<file path="src/rtl/input_line_port_pkg.sv">
// Shared definitions for the input line port: debounce FSM encoding and board defaults.
package input_line_port_pkg;

    localparam int unsigned WIDTH_DEFAULT           = 16;
    // 10 ms at the 50 MHz board clock
    localparam int unsigned DEBOUNCE_CYCLES_DEFAULT = 500000;
    localparam int unsigned CNT_W_DEFAULT           = 20;

    typedef enum logic [1:0] {
        ST_IDLE         = 2'd0,
        ST_WAIT_PRESS   = 2'd1,
        ST_HELD         = 2'd2,
        ST_WAIT_RELEASE = 2'd3
    } deb_state_e;

endpackage : input_line_port_pkg

</file>
<file path="src/rtl/input_line_port_if.sv">
// Processor-facing bus of the input line port.
//   inputLine      : captured word (port -> processor)
//   inputLineValid : word pending  (port -> processor)
//   inputLineRead  : consume strobe (processor -> port)
//   overrun        : sticky press-dropped flag (port -> processor)
interface input_line_port_if
    import input_line_port_pkg::*;
#(
    parameter int unsigned WIDTH = WIDTH_DEFAULT
);

    logic [WIDTH-1:0] inputLine;
    logic             inputLineValid;
    logic             inputLineRead;
    logic             overrun;

    // Port side
    modport master (
        output inputLine,
        output inputLineValid,
        output overrun,
        input  inputLineRead
    );

    // Processor side
    modport slave (
        input  inputLine,
        input  inputLineValid,
        input  overrun,
        output inputLineRead
    );

endinterface : input_line_port_if

</file>
<file path="src/rtl/input_line_port_key_debounce.sv">
// Key debouncer: two-flop synchroniser on the active-low pushbutton, then a
// press/release debounce FSM. Emits a single-cycle press_c for every accepted press.
// Ports:
//   clk, rst : clock, asynchronous active-high reset
//   key_n    : raw pushbutton, active-low, bouncing
//   press_c  : one-cycle accepted-press pulse (combinational from state)
module input_line_port_key_debounce
    import input_line_port_pkg::*;
#(
    parameter int unsigned DEBOUNCE_CYCLES = DEBOUNCE_CYCLES_DEFAULT,
    parameter int unsigned CNT_W           = CNT_W_DEFAULT
) (
    input  logic clk,
    input  logic rst,
    input  logic key_n,
    output logic press_c
);

    logic             key_meta_q;
    logic             key_sync_q;
    deb_state_e       state_q;
    deb_state_e       state_d;
    logic [CNT_W-1:0] cnt_q;
    logic [CNT_W-1:0] cnt_d;
    logic             cnt_last;

    // Synchroniser presets to "released" so reset never looks like a press
    always_ff @(posedge clk or posedge rst) begin
        if (rst) begin
            key_meta_q <= 1'b1;
            key_sync_q <= 1'b1;
        end else begin
            key_meta_q <= key_n;
            key_sync_q <= key_meta_q;
        end
    end

    // State and counter registers
    always_ff @(posedge clk or posedge rst) begin
        if (rst) begin
            state_q <= ST_IDLE;
            cnt_q   <= '0;
        end else begin
            state_q <= state_d;
            cnt_q   <= cnt_d;
        end
    end

    assign cnt_last = (cnt_q == CNT_W'(DEBOUNCE_CYCLES - 1));

    // Next-state, counter and press pulse
    always_comb begin
        state_d = state_q;
        cnt_d   = cnt_q;
        press_c = 1'b0;
        case (state_q)
            ST_IDLE: begin
                if (!key_sync_q) begin
                    state_d = ST_WAIT_PRESS;
                    cnt_d   = '0;
                end
            end
            ST_WAIT_PRESS: begin
                if (key_sync_q) begin
                    state_d = ST_IDLE;
                end else if (cnt_last) begin
                    state_d = ST_HELD;
                    press_c = 1'b1;
                end else begin
                    cnt_d = cnt_q + CNT_W'(1);
                end
            end
            ST_HELD: begin
                if (key_sync_q) begin
                    state_d = ST_WAIT_RELEASE;
                    cnt_d   = '0;
                end
            end
            ST_WAIT_RELEASE: begin
                if (!key_sync_q) begin
                    state_d = ST_HELD;
                end else if (cnt_last) begin
                    state_d = ST_IDLE;
                end else begin
                    cnt_d = cnt_q + CNT_W'(1);
                end
            end
            default: begin
                state_d = ST_IDLE;
                cnt_d   = '0;
            end
        endcase
    end

endmodule : input_line_port_key_debounce

</file>
<file path="src/rtl/input_line_port.sv">
// Input line port: captures the switch word on a debounced key press and holds it
// with a valid flag until the processor consumes it.
// Ports:
//   doubleClk : single clock, all state on rising edge
//   rst       : asynchronous active-high reset
//   sw        : raw switch word (asynchronous)
//   key_n     : raw pushbutton, active-low
//   cpu       : processor bus (inputLine, inputLineValid, inputLineRead, overrun)
module input_line_port
    import input_line_port_pkg::*;
#(
    parameter int unsigned WIDTH           = WIDTH_DEFAULT,
    parameter int unsigned DEBOUNCE_CYCLES = DEBOUNCE_CYCLES_DEFAULT,
    parameter int unsigned CNT_W           = CNT_W_DEFAULT
) (
    input  logic              doubleClk,
    input  logic              rst,
    input  logic [WIDTH-1:0]  sw,
    input  logic              key_n,
    input_line_port_if.master cpu
);

    logic [WIDTH-1:0] sw_meta_q;
    logic [WIDTH-1:0] sw_sync_q;
    logic             press_c;
    logic             read_c;
    logic [WIDTH-1:0] line_q;
    logic [WIDTH-1:0] line_d;
    logic             valid_q;
    logic             valid_d;
    logic             overrun_q;
    logic             overrun_d;

    input_line_port_key_debounce #(
        .DEBOUNCE_CYCLES (DEBOUNCE_CYCLES),
        .CNT_W           (CNT_W)
    ) u_key_debounce (
        .clk     (doubleClk),
        .rst     (rst),
        .key_n   (key_n),
        .press_c (press_c)
    );

    // Switch word synchroniser
    always_ff @(posedge doubleClk or posedge rst) begin
        if (rst) begin
            sw_meta_q <= '0;
            sw_sync_q <= '0;
        end else begin
            sw_meta_q <= sw;
            sw_sync_q <= sw_meta_q;
        end
    end

    // Capture, valid and overrun registers
    always_ff @(posedge doubleClk or posedge rst) begin
        if (rst) begin
            line_q    <= '0;
            valid_q   <= 1'b0;
            overrun_q <= 1'b0;
        end else begin
            line_q    <= line_d;
            valid_q   <= valid_d;
            overrun_q <= overrun_d;
        end
    end

    // A read only counts against a pending word
    assign read_c = cpu.inputLineRead & valid_q;

    // A press refills the slot if it is empty or being emptied this cycle,
    // otherwise the press is dropped and flagged.
    always_comb begin
        line_d    = line_q;
        valid_d   = valid_q;
        overrun_d = overrun_q;
        if (press_c) begin
            if (!valid_q || read_c) begin
                line_d  = sw_sync_q;
                valid_d = 1'b1;
            end else begin
                overrun_d = 1'b1;
            end
        end else if (read_c) begin
            valid_d = 1'b0;
        end
    end

    assign cpu.inputLine      = line_q;
    assign cpu.inputLineValid = valid_q;
    assign cpu.overrun        = overrun_q;

endmodule : input_line_port

</file>
<file path="src/flat_wrapper.sv">
// flat-port wrapper written by rule: the top's interface ports become plain ports
module input_line_port_flat import input_line_port_pkg::*;
#(
    parameter int unsigned WIDTH           = WIDTH_DEFAULT,
    parameter int unsigned DEBOUNCE_CYCLES = DEBOUNCE_CYCLES_DEFAULT,
    parameter int unsigned CNT_W           = CNT_W_DEFAULT
)
  (doubleClk, rst, sw, key_n, cpu_inputLine, cpu_inputLineValid, cpu_overrun, cpu_inputLineRead);
  input_line_port_if #(.WIDTH(WIDTH)) cpu_i ();
  input  logic doubleClk;
  input  logic rst;
  input  logic [WIDTH-1:0] sw;
  input  logic key_n;
  output wire logic [$bits(cpu_i.inputLine)-1:0] cpu_inputLine;
  output wire logic [$bits(cpu_i.inputLineValid)-1:0] cpu_inputLineValid;
  output wire logic [$bits(cpu_i.overrun)-1:0] cpu_overrun;
  input wire logic [$bits(cpu_i.inputLineRead)-1:0] cpu_inputLineRead;
  assign cpu_inputLine = cpu_i.inputLine;
  assign cpu_inputLineValid = cpu_i.inputLineValid;
  assign cpu_overrun = cpu_i.overrun;
  assign cpu_i.inputLineRead = cpu_inputLineRead;
  input_line_port #(.WIDTH(WIDTH), .DEBOUNCE_CYCLES(DEBOUNCE_CYCLES), .CNT_W(CNT_W)) u_core (.doubleClk(doubleClk), .rst(rst), .sw(sw), .key_n(key_n), .cpu(cpu_i));
endmodule
</file>
<file path="config.mk">
export PLATFORM = ihp-sg13g2
export DESIGN_NAME = input_line_port_flat
export DESIGN_NICKNAME = d
export VERILOG_FILES = /design/src/rtl/input_line_port_pkg.sv /design/src/rtl/input_line_port_if.sv /design/src/rtl/input_line_port_key_debounce.sv /design/src/rtl/input_line_port.sv /design/src/flat_wrapper.sv
export SDC_FILE = /design/constraint.sdc
export NUM_CORES = 1
export LEC_CHECK = 0
export BUFFER_PORTS_ARGS = -buffer_cell sg13g2_buf_4
export CORE_UTILIZATION = 50
export CTS_CLUSTER_SIZE = 6
export DETAILED_ROUTE_END_ITERATION = 10
export PLACE_DENSITY = 0.8
export SLEW_MARGIN = 20
export SYNTH_ARGS = -nofsm -noshare
export SYNTH_HDL_FRONTEND = slang
export SYNTH_SLANG_ARGS = --single-unit
export TNS_END_PERCENT = 5
</file>
<file path="constraint.sdc">
create_clock -name doubleClk -period 3.9 [get_ports doubleClk]
set_input_delay 1.17 -clock doubleClk [delete_from_list [all_inputs] [get_ports doubleClk]]
set_output_delay 1.17 -clock doubleClk [all_outputs]
set_load 0.01 [all_outputs]
</file>
; ---- Word level (Yosys, flattened, before mapping)
; Index checks and enable logic that the tools add are counted.
[totals]
regBits = 74
inputBits = 20
out_inout_bits = 18
wordCells = 51
[op_classes]
add_sub_neg = 1
n_eq_ne = 11
n_mux = 19
n_bitwise = 2
reduce_logical = 9
[ops]
columns = op, count
row1 = $mux W20, 5
row2 = $pmux W20 S4, 1
row3 = $add A20 B1 Y20 const B, 1
row4 = $eq A20 B19 Y1 const B, 1
row5 = $mux W2, 6
row6 = $ne A2 B2 Y1 const B, 5
row7 = $pmux W2 S4, 1
row8 = $reduce_and A4 Y1, 2
row9 = $mux W1, 6
row10 = $ne A3 B3 Y1 const B, 2
row11 = $reduce_and A2 Y1, 3
row12 = $eq A2 B2 Y1 const B, 2
row13 = $eq A2 B1 Y1 const B, 1
row14 = $logic_not A2 Y1, 1
row15 = $reduce_bool A2 Y1, 1
row16 = $and A1 B1 Y1, 1
row17 = $logic_not A1 Y1, 1
row18 = $logic_or A1 B1 Y1, 1
row19 = $not A1 Y1, 1

; ---- Logic depth before layout (Yosys ltp)
[depth]
ltp_word = 6
depth_mapped = 7
mapped_depth_nobuf = 5

; ---- Modules after synthesis
; A second synthesis with hierarchy kept.
[unflattened]
hier_cells = 205
hier_area_um2 = 5071.2
[by_module_without_submodules]
columns = module, instances, cells_per_inst, area_per_inst_um2, seq_area_each_um2
row1 = input_line_port, 1, 74, 2832.3, 2449.4
row2 = input_line_port_key_debounce, 1, 131, 2239.0, 1175.7

; ---- Least setup slack after synthesis
; OpenSTA, ideal clock, no wires.
[synth_timing]
path_type = input to register
startpoint = input cpu_inputLineRead
endpoint = register u_core.line_q[0] (netlist: u_core.cpu.inputLine[0])
setup_ns = 0.122
arrival_ns = 1.849
required_time_ns = 3.778
slack_ns = 1.929
stages = 4
n_path_buf = 1
path_cell_list = nor2b_1 nor4_2 buf_8 mux2_1
[synth_between]
elab_chain_len = 3
[synth_lines]
columns = element, line_no
row1 = "start, declared", flat_wrapper.sv:17  ; input wire logic [$bits(cpu_i.inputLineRead)-1:0] cpu_inputLineRead;
row2 = $and A1 B1 Y1, input_line_port.sv:69  ; assign read_c = cpu.inputLineRead & valid_q;
row3 = $logic_or A1 B1 Y1, input_line_port.sv:78  ; if (!valid_q || read_c) begin
row4 = $reduce_and A2 Y1 (no line), -
row5 = "end signal, assigned", input_line_port.sv:62  ; line_q <= line_d;
row6 = "end, declared", input_line_port.sv:27  ; logic [WIDTH-1:0] line_q;
; No other way between the ends.
; A chain may end at the register's enable or synchronous reset.

==> flow_metrics.py <==
metrics = {
    "run_status": {
        "status": "complete, but fails checks",
        "failed_checks": "max-fanout violations",
    },
    "cts": {
        "htree_levels": 4,
        "cts_buffers": 17,
        "cts_buffer_depth": 2,
        "cts_tree": "built",
        "postCtsResizedCells": 0,
        "clkSlewWorstSetupHoldPaths_ns": 0.03,
        "clock_latency_ns": 0.33,
        "cts_sinks": 74,
        "cts_setup_buffers": 0,
        "cts-hold-fix-buffers": 0,
        "cts_root_buffer": "buf_4",
    },
    "synthesis": {
        "yosys_warnings": 1,
        "avgSynthCellArea_um2": 21.9,
        "ys_ff_latch": 74,
        "yosysTopAreaCellShare": 0.665,
        "synth_area_leader_cell": "dfrbpq_1",
        "ys_types": 29,
        "synthTopCellsByArea": "dfrbpq_1, mux2_1, nand4_1, nand3_1, o21ai_1",
        "synth-seq-area-share": 0.665,
        "synth_area_um2": 5450,
        "syn_inst": 249,
        "synth_nets": 269,
    },
    "grt": {
        "antenna_found_initial": 0,
        "grt_max_degree": 17,
        "grt_use_total": 0.0635,
        "grt_pass1_vias": 2156,
        "grt_overflow_total": 0,
        "grt_pass1_wl_um": 13800,
    },
    "timing": {
        "tightestPinTransition_ns": 0.358,
        "period_needed_ns": 1.94,
        "final-hold-violation-count": 0,
        "finalCritPeriodShare": 0.498,
        "setup_viol": 0,
        "max_freq_mhz": 514,
        "slew-limit-headroom": 0.857,
        "rsz0062_at_grt": "false",
        "drv_fanout": 1,
        "fin_hold_ws_ns": 0.189,
        "final_max_slew_viol_count": 0,
        "fin_skew_ns": 0.00614,
        "finalSetupTns_ns": 0,
        "timing.final.ws_setup_ns": 1.96,
    },
    "worst_setup_path": {
        "worstPathRequired_ns": 4.04,
        "critPathLaunchType": "input port",
        "crit_type": "input port to asynchronous set/reset pin",
        "cp_max_fo": 8,
        "cp-end-kind": "asynchronous set/reset pin",
        "reg2reg_slack_ns": 2.21,
        "arrival_ns": 2.08,
    },
    "finish": {
        "diodes": 0,
        "nFillCells": 521,
        "final_cell_mix": "dfrbpq_1, buf_4, buf_1, nand3_1",
        "final_common_cell": "dfrbpq_1",
        "final_cell_area_um2": 6500,
        "drive_above_1_share": 0.176,
        "nets": 340,
        "syn2layout_area_growth_pct": 19.3,
        "fin_util": 0.612,
    },
    "worst_hold_path": {
        "hp-class": "register to register",
    },
    "placement": {
        "dp_hpwl_um": 6290,
        "portBuffers": 37,
        "post-place-ws_ns": 1.63,
        "placed_cell_area_um2": 6080,
        "gp_congestion": 0.449,
    },
    "drt": {
        "drt_iter0_drc": 86,
        "route.detailed.drc": 0,
        "wl_um": 8670,
        "first_pass_iters": 4,
        "via_count": 2101,
        "ant_nets": 0,
        "viasPerCell": 6.48,
        "wl_per_cell_um": 26.8,
    },
    "pwr": {
        "p_leak_nw": 302,
        "cellPowerDensity_nw_per_um2": 244,
        "vdd_drop_max_v": 0.00138,
    },
    "flow_run": {
        "max_cap_violations": 0,
    },
    "floorplanning": {
        "die_y_um": 139,
        "die_x_um": 139,
        "core_area_um2": 10600,
        "io_pins": 38,
        "row_count": 27,
        "taps": 0,
        "initial_utilization": 0.513,
        "die_area_um2": 19400,
    },
}
-- metrics by stage --
stage / cells / total power [mW]
floorplan: 249 / 1.07
global placement: 301 / 1.08
detailed placement: 301 / 1.09
CTS: 324 / 1.60
global route: 324 / 1.63
finish: 324 / 1.59
-- critical path, stage by stage --
cell and delay, ns:
buf_4 0.06, inv_1 0.16, buf_1 0.21, buf_1 0.22
buf_1 0.26
-- worst paths after layout --
path / cells past startpoint / endpoint / startpoint
hold reg to reg: 0 / u_core.sw_sync_q[4]$_DFF_PP0_ / u_core.sw_meta_q[4]$_DFF_PP0_
setup reg to reg: 6 / u_core.cpu.inputLine[4]$_DFFE_PP0P_ / u_core.u_key_debounce.cnt_q[1]$_DFFE_PP0P_
min in group asynchronous: 2 / u_core.u_key_debounce.cnt_q[13]$_DFFE_PP0P_ / rst
hold / removal: 0 / u_core.sw_sync_q[4]$_DFF_PP0_ / u_core.sw_meta_q[4]$_DFF_PP0_
max in group doubleClk: 1 / cpu_inputLine[4] / u_core.cpu.inputLine[4]$_DFFE_PP0P_
setup / recovery: 5 / u_core.sw_sync_q[9]$_DFF_PP0_ / rst
-- cell families after synthesis --
logic type | synth area share
AND/OR/NAND/NOR | 0.191
flip-flops | 0.665
buffers and inverters | 0.0379
AO/OA/AOI/OAI | 0.0406
multiplexers | 0.0599
XOR/XNOR | 0.00532
-- power breakdown --
group	switching, mW	internal (mW)	total (mW)
clock network	0.196	0.313	0.510
logic	0.0200	0.0148	0.0349
registers	0.00600	1.04	1.04
total	0.223	1.36	1.59
-- state kept, by name, summed over array words and instances (netlist names) --
register / count
u_core.cpu.inputLine: 16
u_core.sw_meta_q: 16
u_core.cpu.overrun: 1
u_core.cpu.inputLineValid: 1
u_core.u_key_debounce.key_meta_q: 1
u_core.u_key_debounce.key_sync_q: 1
u_core.u_key_debounce.state_q: 2
u_core.u_key_debounce.cnt_q: 20
u_core.sw_sync_q: 16
-- Yosys cell counts --
master	number
dfrbpq_1	74
nand3_1	26
nand4_1	22
mux2_1	18
inv_1	16
buf_1	12
o21ai_1	12
nor3_1	8
a22oi_1	7
and2_1	7
nor2_1	7
nand3b_1	6
nand2_1	5
nor2b_1	5
nand2b_1	4
and3_1	3
and4_1	2
nor4_2	2
or3_1	2
xnor2_1	2
a21o_1	1
a21oi_1	1
a221oi_1	1
and4_2	1
buf_2	1
buf_8	1
nor4_1	1
or2_1	1
or4_1	1
-- metal layers --
metal / vias to the layer above / routed length [um] / GRT usage
Metal5: - / 12 / 0
Metal4: 2 / 244 / 0
Metal3: 56 / 3650 / 0.0954
Metal2: 945 / 4760 / 0.167
Metal1: 1098 / - / -
-- area by class of cell --
cell class                 count  area [um^2]  share of cell area
clock buffer                  17          392              0.0603
inverter                      16         87.1              0.0134
timing repair buffer          66          748               0.115
sequential                    74         3630               0.557
clock inverter                 6         32.7             0.00502
multi-input combinational    145         1620               0.249
Power figures use the tool's default switching activity.
